### src/rtl/sdram_pkg.sv
// Shared definitions for the SDRAM FIFO request generator: default widths,
// burst lengths agreed with the controller, and the arbiter state encoding.
package sdram_pkg;

    localparam int SDRAM_ADDR_W   = 24;
    localparam int SDRAM_BURST_W  = 10;
    localparam int SDRAM_WR_BURST = 256;
    localparam int SDRAM_RD_BURST = 256;

    typedef enum logic [2:0] {
        ST_IDLE,
        ST_WR_REQ,
        ST_WR_BUSY,
        ST_RD_REQ,
        ST_RD_BUSY
    } fifo_state_e;

endpackage

### src/rtl/sdram_addr_gen.sv
// Wrapping burst pointer for one SDRAM port. A load that arrives while the port
// is busy is deferred to the completion edge so a burst in flight is never disturbed.
module sdram_addr_gen
    import sdram_pkg::*;
#(
    parameter int          ADDR_W   = SDRAM_ADDR_W,
    parameter int unsigned BURST    = 256,
    parameter int unsigned MIN_ADDR = 0,
    parameter int unsigned MAX_ADDR = 1_048_576
) (
    input  logic              clk,
    input  logic              rst_n,
    input  logic              load,
    input  logic              active,
    input  logic              done,
    output logic [ADDR_W-1:0] addr
);

    localparam int AW  = ADDR_W;
    localparam int AW1 = ADDR_W + 1;
    localparam logic [ADDR_W-1:0] MIN_A   = AW'(MIN_ADDR);
    localparam logic [ADDR_W:0]   BURST_X = AW1'(BURST);
    localparam logic [ADDR_W:0]   MAX_X   = AW1'(MAX_ADDR);

    logic [ADDR_W-1:0] addr_q, addr_d, addr_nxt;
    logic [ADDR_W:0]   sum;
    logic              pend_q, pend_d;

    always_comb begin
        // one extra bit so addr + BURST cannot overflow before the wrap test
        sum      = {1'b0, addr_q} + BURST_X;
        addr_nxt = (sum >= MAX_X) ? MIN_A : sum[ADDR_W-1:0];
        addr_d   = addr_q;
        pend_d   = pend_q;
        if (done) begin
            addr_d = (load || pend_q) ? MIN_A : addr_nxt;
            pend_d = 1'b0;
        end else if (load) begin
            if (active) pend_d = 1'b1;
            else        addr_d = MIN_A;
        end
    end

    always_ff @(posedge clk or negedge rst_n) begin
        if (!rst_n) begin
            addr_q <= MIN_A;
            pend_q <= 1'b0;
        end else begin
            addr_q <= addr_d;
            pend_q <= pend_d;
        end
    end

    assign addr = addr_q;

endmodule

### src/rtl/sdram_fifo_ctrl.sv
// Issues fixed-length SDRAM write/read burst requests from FIFO fill levels,
// one request outstanding at a time, write taking priority over read.
module sdram_fifo_ctrl
    import sdram_pkg::*;
#(
    parameter int          ADDR_W   = SDRAM_ADDR_W,
    parameter int          BURST_W  = SDRAM_BURST_W,
    parameter int unsigned WR_BURST = SDRAM_WR_BURST,
    parameter int unsigned RD_BURST = SDRAM_RD_BURST,
    parameter int unsigned MIN_ADDR = 0,
    parameter int unsigned MAX_ADDR = 1_048_576
) (
    input  logic               clk,
    input  logic               rst_n,
    input  logic               sdram_init_done,
    input  logic [BURST_W:0]   wrf_usedw,
    input  logic [BURST_W:0]   rdf_usedw,
    input  logic               rd_en,
    input  logic               wr_load,
    input  logic               rd_load,
    output logic               sdram_wr_req,
    input  logic               sdram_wr_ack,
    output logic [ADDR_W-1:0]  sdram_wr_addr,
    output logic [BURST_W-1:0] sdram_wr_burst,
    output logic               sdram_rd_req,
    input  logic               sdram_rd_ack,
    output logic [ADDR_W-1:0]  sdram_rd_addr,
    output logic [BURST_W-1:0] sdram_rd_burst
);

    localparam int BW = BURST_W;
    localparam int CW = BURST_W + 1;
    localparam logic [BURST_W:0] WR_TH = CW'(WR_BURST);
    localparam logic [BURST_W:0] RD_TH = CW'(RD_BURST);

    fifo_state_e state_q, state_d;
    logic        wr_ack_q, rd_ack_q;
    logic        wr_req_q, wr_req_d, rd_req_q, rd_req_d;
    logic        wr_done, rd_done, wr_active, rd_active;

    assign wr_done   = (state_q == ST_WR_BUSY) && wr_ack_q && !sdram_wr_ack;
    assign rd_done   = (state_q == ST_RD_BUSY) && rd_ack_q && !sdram_rd_ack;
    assign wr_active = (state_q == ST_WR_REQ) || (state_q == ST_WR_BUSY);
    assign rd_active = (state_q == ST_RD_REQ) || (state_q == ST_RD_BUSY);

    always_comb begin
        state_d = state_q;
        unique case (state_q)
            ST_IDLE: begin
                if (sdram_init_done) begin
                    if (wrf_usedw >= WR_TH)             state_d = ST_WR_REQ;
                    else if (rd_en && rdf_usedw < RD_TH) state_d = ST_RD_REQ;
                end
            end
            ST_WR_REQ:  if (sdram_wr_ack) state_d = ST_WR_BUSY;
            ST_WR_BUSY: if (wr_done)      state_d = ST_IDLE;
            ST_RD_REQ:  if (sdram_rd_ack) state_d = ST_RD_BUSY;
            ST_RD_BUSY: if (rd_done)      state_d = ST_IDLE;
            default:                      state_d = ST_IDLE;
        endcase
        // requests are registered copies of the next state so they carry no decode glitches
        wr_req_d = (state_d == ST_WR_REQ);
        rd_req_d = (state_d == ST_RD_REQ);
    end

    always_ff @(posedge clk or negedge rst_n) begin
        if (!rst_n) begin
            state_q  <= ST_IDLE;
            wr_ack_q <= 1'b0;
            rd_ack_q <= 1'b0;
            wr_req_q <= 1'b0;
            rd_req_q <= 1'b0;
        end else begin
            state_q  <= state_d;
            wr_ack_q <= sdram_wr_ack;
            rd_ack_q <= sdram_rd_ack;
            wr_req_q <= wr_req_d;
            rd_req_q <= rd_req_d;
        end
    end

    sdram_addr_gen #(
        .ADDR_W(ADDR_W), .BURST(WR_BURST), .MIN_ADDR(MIN_ADDR), .MAX_ADDR(MAX_ADDR)
    ) u_wr_addr (
        .clk(clk), .rst_n(rst_n), .load(wr_load), .active(wr_active),
        .done(wr_done), .addr(sdram_wr_addr)
    );

    sdram_addr_gen #(
        .ADDR_W(ADDR_W), .BURST(RD_BURST), .MIN_ADDR(MIN_ADDR), .MAX_ADDR(MAX_ADDR)
    ) u_rd_addr (
        .clk(clk), .rst_n(rst_n), .load(rd_load), .active(rd_active),
        .done(rd_done), .addr(sdram_rd_addr)
    );

    assign sdram_wr_req   = wr_req_q;
    assign sdram_rd_req   = rd_req_q;
    assign sdram_wr_burst = BW'(WR_BURST);
    assign sdram_rd_burst = BW'(RD_BURST);

endmodule

### config.mk
export PLATFORM = asap7
export DESIGN_NAME = sdram_fifo_ctrl
export DESIGN_NICKNAME = d
export VERILOG_FILES = /design/src/rtl/sdram_pkg.sv /design/src/rtl/sdram_addr_gen.sv /design/src/rtl/sdram_fifo_ctrl.sv
export SDC_FILE = /design/constraint.sdc
export NUM_CORES = 1
export LEC_CHECK = 0
export ABC_AREA = 1
export BUFFER_PORTS_ARGS = -buffer_cell BUFx3_ASAP7_75t_R
export CAP_MARGIN = 40
export CORE_MARGIN = 1.5
export CORE_UTILIZATION = 38
export CORNER = BC
export DETAILED_ROUTE_END_ITERATION = 10
export GPL_TIMING_DRIVEN = 0
export PLACE_DENSITY = 0.73
export SYNTH_ARGS = -nofsm -noshare
export SYNTH_HDL_FRONTEND = slang
export SYNTH_SLANG_ARGS = --single-unit
### constraint.sdc
# times in ps, capacitances in fF
create_clock -name clk -period 160 [get_ports clk]
set_input_delay 8 -clock clk [delete_from_list [all_inputs] [get_ports clk]]
set_output_delay 8 -clock clk [all_outputs]
set_load 5 [all_outputs]
# --- Yosys cells after proc, flatten, opt, wreduce, memory -nomap -nowiden ---
# Index checks and enable logic that the tools add are counted.
totals:
  regBits: 57
  in_bits: 30
  output_inout_bits: 70
  wordCells: 67
op_classes:
  addsub: 2
  magnitude_cmp: 4
  n_eq_ne: 8
  n_mux: 24
  reduce_logical: 20
ops:
  columns: ["operator", "count"]
  rows:
  - ["$mux W24", 10]
  - ["$add A24 B9 Y25 const B", 2]
  - ["$ge A25 B21 Y1 const B", 2]
  - ["$mux W3", 7]
  - ["$pmux W3 S5", 1]
  - ["$ge A11 B9 Y1 const B", 1]
  - ["$lt A11 B9 Y1 const B", 1]
  - ["$eq A3 B2 Y1 const B", 3]
  - ["$reduce_and A2 Y1", 4]
  - ["$reduce_bool A2 Y1", 4]
  - ["$eq A3 B1 Y1 const B", 2]
  - ["$mux W1", 6]
  - ["$logic_and A1 B1 Y1", 5]
  - ["$logic_or A1 B1 Y1", 4]
  - ["$ne A2 B2 Y1 const B", 2]
  - ["$eq A3 B3 Y1 const B", 1]
  - ["$logic_not A3 Y1", 1]
  - ["$logic_not A1 Y1", 2]

# --- Longest topological paths before layout ---
# Gate-level depths: netlist of the first run.
depth:
  depth_word: 7
  ltp_mapped: 8
  mapped_depth_nobuf: 7

# --- By module ---
# From an unflattened synthesis of the first run, not the netlist that was laid out.
unflattened:
  hier_cells: 290
  hier_area_um2: 36.217
by_module_without_submodules:
  columns: ["mod", "n_inst", "cells_each", "area_each_um2", "seq_area_each_um2"]
  rows:
  - ["sdram_addr_gen", 2, 100, 12.976, 4.928]
  - ["sdram_fifo_ctrl", 1, 90, 10.264, 2.654]

# --- Least setup slack after synthesis of the first run ---
# No wires, ideal clock.
synth_path:
  path_type: "register to register"
  startpoint: "register state_q[0]"
  endpoint: "register u_wr_addr.addr_q[10] (netlist: u_wr_addr.addr[10])"
  setup_time_ps: 15.3
  arrival_time_ps: 160.9
  slack_ps: -16.2
  stages_incl_launch_ff: 8
  cell_sequence: "DFFASRHQNx1 INVx2 AND3x1 AOI21x1 NOR2x2 BUFx6f OAI21x1 OAI21x1"
synth_between:
  elab_chain_len: 5
  word_cells_on_any_way: 9
  classes_between: "eq/ne: 3; mux: 1; reduce/logical: 5"
synth_rtl:
  columns: ["element", "line", "rtl"]
  rows:
  - ["start: declaration", "sdram_fifo_ctrl.sv:36", "fifo_state_e state_q, state_d;"]
  - ["start signal: assignment", "sdram_fifo_ctrl.sv:74", "state_q <= state_d;"]
  - ["$eq A3 B2 Y1", "sdram_fifo_ctrl.sv:41, sdram_fifo_ctrl.sv:43", null]
  - ["$logic_and A1 B1 Y1 (2 in series)", "sdram_fifo_ctrl.sv:41", "assign wr_done = (state_q == ST_WR_BUSY) && wr_ack_q && !sdram_wr_ack;"]
  - ["$ne A2 B2 Y1 (no source line) / $reduce_bool A2 Y1 (equally long branches)", null, null]
  - ["$reduce_and A2 Y1 (no source line)", null, null]
  - ["end signal: assignment", "sdram_addr_gen.sv:49", "addr_q <= addr_d;"]
  - ["end: declaration", "sdram_addr_gen.sv:25", "logic [ADDR_W-1:0] addr_q, addr_d, addr_nxt;"]
# Parallel ways exist; a longest one is shown, timed or not.
# A chain may end at the register's enable or synchronous reset.

# --- Worst setup path after layout of the first run ---
layout_path:
  startpoint: "register state_q[1]"
  endpoint: "register u_wr_addr.addr_q[15] (netlist: u_wr_addr.addr[15])"
# Same word-level chain as after synthesis.

==> results of run 1 <==
-- worst max path at each step --
stage                                endpoint  depth (start not counted)                 start  slack, ps
2_1_floorplan  u_wr_addr.addr[11]$_DFFE_PN0P_                          7  state_q[1]$_DFF_PN0_        -12
3_3_place_gp   u_wr_addr.addr[17]$_DFFE_PN0P_                          7  state_q[1]$_DFF_PN0_        -22
3_5_place_dp   u_wr_addr.addr[15]$_DFFE_PN0P_                          7  state_q[1]$_DFF_PN0_        -24
4_1_cts         u_wr_addr.addr[8]$_DFFE_PN0P_                          8  state_q[1]$_DFF_PN0_        -11
5_1_grt        u_wr_addr.addr[18]$_DFFE_PN0P_                          8  state_q[1]$_DFF_PN0_        -19
6_report       u_wr_addr.addr[15]$_DFFE_PN0P_                          8  state_q[1]$_DFF_PN0_        -12
-- cell families (layout without fill, tap and decap cells) --
kind of cell | after synthesis | count (layout) | synth area share
AOI/OAI and AO/OA | 51 | 51 | 0.172
buffers and inverters | 87 | 174 | 0.163
and+or+nand+nor | 74 | 74 | 0.218
DFF | 33 | 33 | 0.358
xor gates and xnor gates | 19 | 19 | 0.0871
other | 2 | 77 | 0.00250
-- power breakdown --
| part | internal [mW] | leakage, nW | switching [mW] |
|---|---|---|---|
| logic | 0.237 | 24.4 | 0.312 |
| clock network | 0.0815 | 0.462 | 0.111 |
| registers | 0.240 | 3.38 | 0.0246 |
| total | 0.559 | 28.3 | 0.447 |
-- synth_stat cells, types with 4 or more instances --
library cell and n:
INVx1 33, DFFASRHQNx1 33, NOR2x2 8, BUFx6f 4, XOR2x2 17, AOI21x1 5
NAND2x1 29, NOR2x1 16, OAI21x1 41, AND3x1 9, NAND2x2 5, BUFx2 44
-- layout make-up --
| type | instances | area [um^2] | area share |
|---|---|---|---|
| clock buffers | 7 | 0.612 | 0.0128 |
| repair buffers | 79 | 6.77 | 0.141 |
| plain buffers | 49 | 3.94 | 0.0822 |
| well taps | 70 | 2.04 | 0.0426 |
| flip-flops and latches | 33 | 12.5 | 0.261 |
| multi-input cells | 144 | 16.8 | 0.351 |
| clock inverters | 1 | 0.0729 | 0.00152 |
| tie cells | 77 | 3.37 | 0.0703 |
| inverters | 38 | 1.78 | 0.0371 |
-- flip-flops by register name, summed over array words and instances, names as in the netlist --
register / cells
rd_ack_q: 1
u_rd_addr.pend_q: 1
sdram_wr_req: 1
sdram_rd_req: 1
u_rd_addr.addr: 12
u_wr_addr.pend_q: 1
u_wr_addr.addr: 12
wr_ack_q: 1
state_q: 3
-- critical path, cell delays in order, from the launching register on --
cell         delay [ps]
DFFASRHQNx1          46
BUFx3                19
NOR2x2                9
AND3x4               26
INVx4                 7
NOR2x2                7
OAI21x1              13
BUFx3                21
OAI21x1              10
-- layer usage --
layer | vias up | GRT usage
M7 | - | 0
M6 | 0 | 0
M5 | 0 | 0.0152
M4 | 46 | 0.0253
M3 | 120 | 0.112
M2 | 1273 | 0.108
M1 | 1021 | -
-- what timing repair did --
| item | 4_1_cts | 5_1_grt |
|---|---|---|
| pin swaps | 18 | 6 |
| setup buffers | 25 | 0 |
| gates cloned | 3 | 0 |
| endpoints found under the hold margin | 43 | 0 |
| endpoints found under the setup margin | 23 | 28 |
| hold buffers | 12 | 0 |
| resized for setup | 5 | 0 |
-- through the flow --
stage | hold slack (ps) | instances | cell area, um^2 | utilization
global route | 0.824 | 498 | 47.9 | 0.530
detailed placement | 11.6 | 450 | 43.8 | 0.485
floorplan | -8.90 | 341 | 38.4 | -
global placement | 11.3 | 450 | 43.8 | 0.485
CTS | 0.640 | 498 | 47.9 | 0.530
finish | 1.10 | 498 | 47.9 | 0.530
==> flow_metrics.env, run 1 <==
export IMPL_clkLatencyLatePin_ps=38
export IMPL_dieArea_um2=159
export IMPL_drc=0
export IMPL_clock_root_buffer="BUFx2"
export IMPL_via_per_inst=4.94
export IMPL_die_h_um=12.6
export IMPL_yosysWarnings=1
export IMPL_whs_path_depth=5
export IMPL_grt_pass1_wl_um=1150
export IMPL_num_rows=35
export IMPL_finalPower_mw=1.01
export IMPL_ys_seq_area_frac=0.358
export IMPL_vdd_ir_drop_worst_uv=4570
export IMPL_hold_path_class="in2reg"
export IMPL_synth_area_leader_cell="DFFASRHQNx1"
export IMPL_synthCells=266
export IMPL_antenna_cells=0
export IMPL_port_buffers=39
export IMPL_dr_wl_m4_um=58
export IMPL_route_m3_wl_um=341
export IMPL_crit_reg2reg_launch="state_q[1]$_DFF_PN0_"
export IMPL_routed_wl_um=680
export IMPL_ys_async_sr_fraction=1.00
export IMPL_min_to="state_q[0]$_DFF_PN0_"
export IMPL_overflow=0
export IMPL_period_minus_slack_ps=172
export IMPL_tightest_slew_ps=113
export IMPL_critPathLaunchType="flop"
export IMPL_antenna_left=0
export IMPL_power_density_nw_per_um2=21000
export IMPL_grt_max_degree=34
export IMPL_syn_to_final_growth_pct=36.9
export IMPL_final_setup_tns_ps=-235
export IMPL_leakagePower_nw=28.3
export IMPL_start_util=0.387
export IMPL_clk_pin_slew_ps=24
export IMPL_hold_start="wrf_usedw[8]"
export IMPL_ff2ff_path_depth=8
export IMPL_slew_violations=0
export IMPL_grt_pass1_vias=2449
export IMPL_synth_seq_cells=33
export IMPL_vias=2460
export IMPL_grt_total_usage=0.0536
export IMPL_first_pass_iters=2
export IMPL_final_cell_mix="BUFx3 (66), BUFx2 (62), TIELOx1 (42), OAI21x1 (41), TIEHIx1 (35)"
export IMPL_fmax_mhz=5800
export IMPL_num_io_pins=100
export IMPL_nFillCells=502
export IMPL_clock_skew_ps=3.81
export IMPL_wl_per_cell_um=1.37
export IMPL_layout_commonest_cell="BUFx3"
export IMPL_wl_m2_um=251
export IMPL_clockBufferDepth=2
export IMPL_rrSetupSlack_ps=-12
export IMPL_synth_top_area_share=0.358
export IMPL_fin_crit_sh=1.08
export IMPL_max_cap_violations=0
export IMPL_setup_ws_ps=-12.3
export IMPL_cts_tree="built"
export IMPL_regToRegEndpoint="u_wr_addr.addr[15]$_DFFE_PN0P_"
export IMPL_synthDistinctLibCells=28
export IMPL_worstPathMaxFanout=5
export IMPL_status="finished, violations left"
export IMPL_setup_violations=25
export IMPL_rsz0062_at_grt="true"
export IMPL_cts_sinks=33
export IMPL_cts_buffers=5
export IMPL_syn_area_um2=35.0
export IMPL_top_layer_used="M5"
export IMPL_hpwlAfterDp_um=522
export IMPL_cp_data_arrival_time_ps=197
export IMPL_place_congestion=0.510
export IMPL_end_kind="flop"
export IMPL_synth_area_leaders="DFFASRHQNx1 (36%), OAI21x1 (14%), BUFx2 (9.2%)"
export IMPL_drtIter0Drc=44
export IMPL_final_net_count=457
export IMPL_synthFlopType="DFFASRHQNx1"
export IMPL_syn_avg_cell_area_um2=0.131
export IMPL_cp_required_ps=185
export IMPL_hold_violations=0
export IMPL_ctsHtreeMaxLevel=2
export IMPL_final_layout_size_suffix_gt1_frac=0.418
export IMPL_die_w_um=12.6
export IMPL_coreArea_um2=90.3
export IMPL_max_slew_margin=0.645
export IMPL_crit_type="reg2reg"
export IMPL_dp_slack_ps=-24.1
export IMPL_violations="setup timing"
Note: power is estimated with default switching activity, not from simulation.
==> run 2, diff against run 1 <==
Settings changed: ABC_AREA 1 to default, PLACE_DENSITY 0.73 to 0.74.
==> flow_metrics.env, run 2 <==
export IMPL_num_rows=33
export IMPL_antenna_cells=0
export IMPL_clkLatencyLatePin_ps=37
export IMPL_hold_violations=0
export IMPL_slew_violations=0
export IMPL_combPwrFrac=0.634
export IMPL_cts_tree="built"
export IMPL_via_per_inst=5.43
export IMPL_die_h_um=12.3
export IMPL_crit_type="reg2reg"
export IMPL_num_io_pins=100
export IMPL_p_switching_uw=502
export IMPL_syn_area_um2=32.7
export IMPL_routed_wl_um=731
export IMPL_max_stage_delay_ps=46
export IMPL_cp_common_cell="OR4x1"
export IMPL_power_density_nw_per_um2=25600
export IMPL_drtIter0Drc=86
export IMPL_first_pass_iters=4
export IMPL_end_kind="flop"
export IMPL_wl_per_cell_um=1.46
export IMPL_hold_path_class="in2reg"
export IMPL_final_layout_size_suffix_gt1_frac=0.450
export IMPL_synth_top_area_share=0.383
export IMPL_grt_pass1_vias=2616
export IMPL_critPathLaunchType="flop"
export IMPL_final_net_count=465
export IMPL_grt_pass1_wl_um=1190
export IMPL_whs_path_depth=5
export IMPL_hold_slack_ps=3.85
export IMPL_cpMaxStageDelayCell="DFFASRHQNx1"
export IMPL_ys_async_sr_fraction=1.00
export IMPL_ctsHtreeMaxLevel=2
export IMPL_clk_pin_slew_ps=22
export IMPL_worstPathMaxFanout=4
export IMPL_yosysWarnings=1
export IMPL_vdd_ir_drop_worst_uv=7710
export IMPL_synthTopCellsByCount="BUFx2 (50), INVx1 (39), DFFASRHQNx1 (33)"
export IMPL_dpl_cell_count=445
export IMPL_p_seq_frac=0.228
export IMPL_setup_violations=29
export IMPL_clock_skew_ps=3.17
export IMPL_vias=2726
export IMPL_coreArea_um2=82.3
export IMPL_syn_to_final_growth_pct=44.7
export IMPL_fin_crit_sh=1.24
export IMPL_cp_cell_sequence="OR4x1 -> OR4x1 -> OA211x2 -> BUFx6f -> AND3x1 -> AO221x1"
export IMPL_synthCells=265
export IMPL_synthFlopType="DFFASRHQNx1"
export IMPL_die_w_um=12.3
export IMPL_clockBufferDepth=2
export IMPL_period_minus_slack_ps=198
export IMPL_yosysMostFrequentCell="BUFx2"
export IMPL_port_buffers=39
export IMPL_ff2ff_path_depth=6
export IMPL_rsz0062_at_grt="true"
export IMPL_clock_root_buffer="BUFx2"
export IMPL_syn_avg_cell_area_um2=0.123
export IMPL_ys_seq_area_frac=0.383
export IMPL_tightest_slew_ps=116
export IMPL_crit_buf_inv=1
export IMPL_cts_sinks=33
export IMPL_violations="setup timing"
export IMPL_leakagePower_nw=28.3
export IMPL_fin_cells=502
export IMPL_drc=0
export IMPL_dp_slack_ps=-58.0
export IMPL_synth_area_leader_cell="DFFASRHQNx1"
export IMPL_status="finished, violations left"
export IMPL_grt_total_usage=0.0593
export IMPL_grt_max_degree=34
export IMPL_sw_frac_of_total=0.415
export IMPL_cp_data_arrival_time_ps=231
export IMPL_cp_top_family="simple AND/OR/NAND/NOR gates"
export IMPL_synthDistinctLibCells=34
export IMPL_fmax_mhz=5050
export IMPL_place_congestion=0.520
export IMPL_overflow=0
export IMPL_antenna_left=0
export IMPL_setup_ws_ps=-37.8
export IMPL_max_cap_violations=0
export IMPL_start_util=0.397
export IMPL_place_area_um2=41.6
export IMPL_cp_depth=6
export IMPL_synth_area_leaders="DFFASRHQNx1 (38%), BUFx2 (11%), INVx1 (5.2%)"
export IMPL_layout_commonest_cell="BUFx3"
export IMPL_postLayoutCellArea_um2=47.3
export IMPL_p_clk_frac=0.137
export IMPL_dieArea_um2=151
export IMPL_cts_buffers=5
export IMPL_cp_required_ps=193
export IMPL_synth_seq_cells=33
export IMPL_hpwlAfterDp_um=540
export IMPL_p_int_uw=708
export IMPL_final_cell_mix="BUFx3 (71), BUFx2 (64), TIELOx1 (42), INVx1 (37), TIEHIx1 (35)"
export IMPL_max_slew_margin=0.637
[run 2: cells by family (layout without fill, tap and decap cells)]
family | count (synthesis) | after routing | share of synthesized area
simple gates | 84 | 84 | 0.236
compound gates | 52 | 52 | 0.195
buf+inv | 92 | 188 | 0.173
xor+xnor | 2 | 2 | 0.00981
flops | 33 | 33 | 0.383
other cells | 2 | 77 | 0.00267
[run 2: worst register-to-register path: cells and delay by family (launching register included)]
family / cells / stage delay [ps]
flops: 1 / 46
simple gates: 3 / 79
compound gates: 2 / 52
buf+inv: 1 / 17
[run 2: worst paths after layout]
check                                               start                              to  slack (ps)
setup / recovery           u_wr_addr.addr[11]$_DFFE_PN0P_  u_wr_addr.addr[10]$_DFFE_PN0P_         -38
min in group asynchronous                           rst_n  u_wr_addr.addr[13]$_DFFE_PN0P_           6
hold reg to reg              u_wr_addr.pend_q$_DFFE_PN0P_    u_wr_addr.pend_q$_DFFE_PN0P_          41
max in group asynchronous                           rst_n          sdram_rd_req$_DFF_PN0_         126
setup reg to reg           u_wr_addr.addr[11]$_DFFE_PN0P_  u_wr_addr.addr[10]$_DFFE_PN0P_         -38
hold / removal                                    wr_load    u_wr_addr.pend_q$_DFFE_PN0P_           4
[run 2: final cells by class]
cell class,instances,area [um^2]
Tie cell,77,3.37
Fill cell,448,34.9
Sequential cell,33,12.5
Multi-Input combinational cell,138,14.9
Tap cell,66,1.92
Clock buffer,8,0.583
Inverter,39,1.74
Timing Repair Buffer,89,8.09
Buffer,52,4.24
[run 2: what timing repair did]
action	4_1_cts	5_1_grt
pin swaps	26	9
hold endpoints to repair	39	0
gates cloned	3	0
setup endpoints to repair	27	29
gates resized for setup	18	4
hold buffers	11	0
setup buffers	30	7
[run 2: through the flow]
step           power (mW)   util  TNS (ps)
2_1_floorplan       0.785      -      -786
3_3_place_gp        0.865  0.505     -1049
3_5_place_dp        0.869  0.505     -1072
4_1_cts              1.19  0.568      -805
5_1_grt              1.26  0.575      -881
6_report             1.21  0.575      -763
[run 2: per-layer routing]
metal,routed length [um],vias up,GRT usage
M5,33,0,0.0199
M4,80,45,0.0238
M1,-,1109,-
M6,0,0,0
M3,365,162,0.125
M2,252,1410,0.119
M7,0,-,0
[run 2: power groups by stage]
stage	Sequential [mW]	Combinational [mW]	Clock (mW)
floorplan	0.294	0.491	0
global placement	0.297	0.568	0
detailed placement	0.298	0.571	0
CTS	0.277	0.740	0.170
global route	0.278	0.801	0.180
finish	0.276	0.767	0.166
==> run 3, diff against run 2 <==
Settings changed: PLACE_DENSITY 0.74 to 0.71.
Clock period 160 ps to 189 ps, I/O delays scaled along.
==> flow_metrics.env, run 3 (synthesis results as in run 2) <==
export IMPL_status="finished, violations left"
export IMPL_violations="setup timing"
export IMPL_via_per_inst=5.51
export IMPL_layout_commonest_cell="BUFx3"
export IMPL_antenna_cells=0
export IMPL_regToRegEndpoint="u_wr_addr.addr[9]$_DFFE_PN0P_"
export IMPL_cts_buffers=5
export IMPL_slew_violations=0
export IMPL_final_net_count=464
export IMPL_port_buffers=39
export IMPL_dp_slack_ps=-28.2
export IMPL_drc=0
export IMPL_clk_pin_slew_ps=22
export IMPL_vias=2762
export IMPL_cp_common_cell="OR4x1"
export IMPL_first_pass_iters=4
export IMPL_power_density_nw_per_um2=21300
export IMPL_antenna_left=0
export IMPL_die_w_um=12.3
export IMPL_setup_violations=10
export IMPL_vdd_ir_drop_worst_uv=7770
export IMPL_leakagePower_nw=27.8
export IMPL_cp_required_ps=223
export IMPL_period_minus_slack_ps=196
export IMPL_max_slew_margin=0.648
export IMPL_place_area_um2=41.4
export IMPL_finalPower_uw=999
export IMPL_regArea_um2=12.5
export IMPL_hold_path_class="in2reg"
export IMPL_critPathCapture="u_wr_addr.addr[9]$_DFFE_PN0P_"
export IMPL_cts_sinks=33
export IMPL_grt_max_degree=34
export IMPL_multi_input_area_um2=14.8
export IMPL_worstPathMaxFanout=5
export IMPL_rsz0062_at_grt="true"
export IMPL_die_h_um=12.3
export IMPL_final_setup_tns_ps=-39.5
export IMPL_tightest_slew_ps=113
export IMPL_final_cell_mix="BUFx3 (73), BUFx2 (66), TIELOx1 (42), INVx1 (37), TIEHIx1 (35)"
export IMPL_num_io_pins=100
export IMPL_crit_type="reg2reg"
export IMPL_routed_wl_um=729
export IMPL_final_core_util=0.570
export IMPL_cp_data_arrival_time_ps=230
export IMPL_overflow=0
export IMPL_cp_cell_sequence="OR4x1 -> OR4x1 -> OA211x2 -> BUFx3 -> AND3x1 -> AO21x1"
export IMPL_dieArea_um2=151
export IMPL_max_stage_delay_ps=46
export IMPL_critical_path_startpoint="u_wr_addr.addr[11]$_DFFE_PN0P_"
export IMPL_nFillCells=477
export IMPL_grt_total_usage=0.0592
export IMPL_grt_pass1_wl_um=1180
export IMPL_place_congestion=0.514
export IMPL_postLayoutCellArea_um2=46.9
export IMPL_syn_to_final_growth_pct=43.3
export IMPL_drtIter0Drc=67
export IMPL_hold_violations=0
export IMPL_rrSetupSlack_ps=-7
export IMPL_fmax_mhz=5100
export IMPL_clkLatencyLatePin_ps=38
export IMPL_coreArea_um2=82.3
export IMPL_final_layout_size_suffix_gt1_frac=0.446
export IMPL_critPathLaunchType="flop"
export IMPL_start_util=0.397
export IMPL_crit_reg2reg_launch="u_wr_addr.addr[11]$_DFFE_PN0P_"
export IMPL_hpwlAfterDp_um=542
export IMPL_fin_crit_sh=1.04
export IMPL_cts_tree="built"
export IMPL_setup_ws_ps=-7.13
export IMPL_max_cap_violations=0
export IMPL_num_rows=33
export IMPL_clockBufferDepth=2
export IMPL_clock_skew_ps=3.41
export IMPL_ctsHtreeMaxLevel=2
export IMPL_grt_pass1_vias=2633
export IMPL_cpMaxStageDelayCell="DFFASRHQNx1"
export IMPL_wl_per_cell_um=1.46
export IMPL_ff2ff_path_depth=6
export IMPL_clock_root_buffer="BUFx2"
export IMPL_end_kind="flop"
==> run 3: routing by layer <==
layer  wire length (um)  part of all wire  global-route usage
M2                  253              0.35               0.118
M3                  360              0.49               0.123
M4                   78              0.11              0.0259
M5                   37             0.051              0.0218
M6                    0                 0                   0
M7                    0                 0                   0
==> run 3: cell type report <==
| type | instances | area share |
|---|---|---|
| Inverter | 39 | 0.0370 |
| Sequential cell | 33 | 0.267 |
| Timing Repair Buffer | 87 | 0.163 |
| Buffer | 53 | 0.0912 |
| Tap cell | 66 | 0.0411 |
| Clock buffer | 8 | 0.0124 |
| Multi-Input combinational cell | 138 | 0.316 |
| Tie cell | 77 | 0.0719 |
==> run 3: how the worst min path moves through the flow <==
stage	startpoint	to	slack [ps]	cells past startpoint
finish	rd_load	u_rd_addr.pend_q$_DFFE_PN0P_	1	4
detailed placement	sdram_wr_ack	wr_ack_q$_DFF_PN0_	11	1
floorplan	rst_n	rd_ack_q$_DFF_PN0_	-7	0
global placement	sdram_wr_ack	wr_ack_q$_DFF_PN0_	11	1
global route	rd_load	u_rd_addr.pend_q$_DFFE_PN0P_	0.8	4
CTS	rd_load	u_rd_addr.pend_q$_DFFE_PN0P_	0.5	4
==> run 3: what timing repair did <==
action | 4_1_cts | 5_1_grt
cloned | 2 | 1
gates resized for setup | 13 | 6
pin swaps | 13 | 7
setup endpoints to repair | 24 | 21
hold buffers | 12 | 0
endpoints found under the hold margin | 38 | 0
setup buffers | 27 | 6
==> run 3: report_power, final <==
group	total, mW	leakage, nW	internal, mW	switching [mW]
Combinational	0.623	24.0	0.306	0.316
Sequential	0.233	3.43	0.216	0.0166
Clock	0.144	0.348	0.0557	0.0883
==> run 3: metrics by stage <==
step	std cells	hold WS, ps
after floorplan	340	-7.45
after global placement	445	11.4
after detailed placement	445	11.5
after CTS	494	0.515
after global routing	501	0.759
final	501	1.20
==> run 3: critical path, delay by kind of cell, from the launching register on <==
kind | cells | cell delay [ps]
AO/OA/AOI/OAI | 2 | 46
buffers and inverters | 1 | 20
AND/OR/NAND/NOR | 3 | 79
flip-flops | 1 | 46
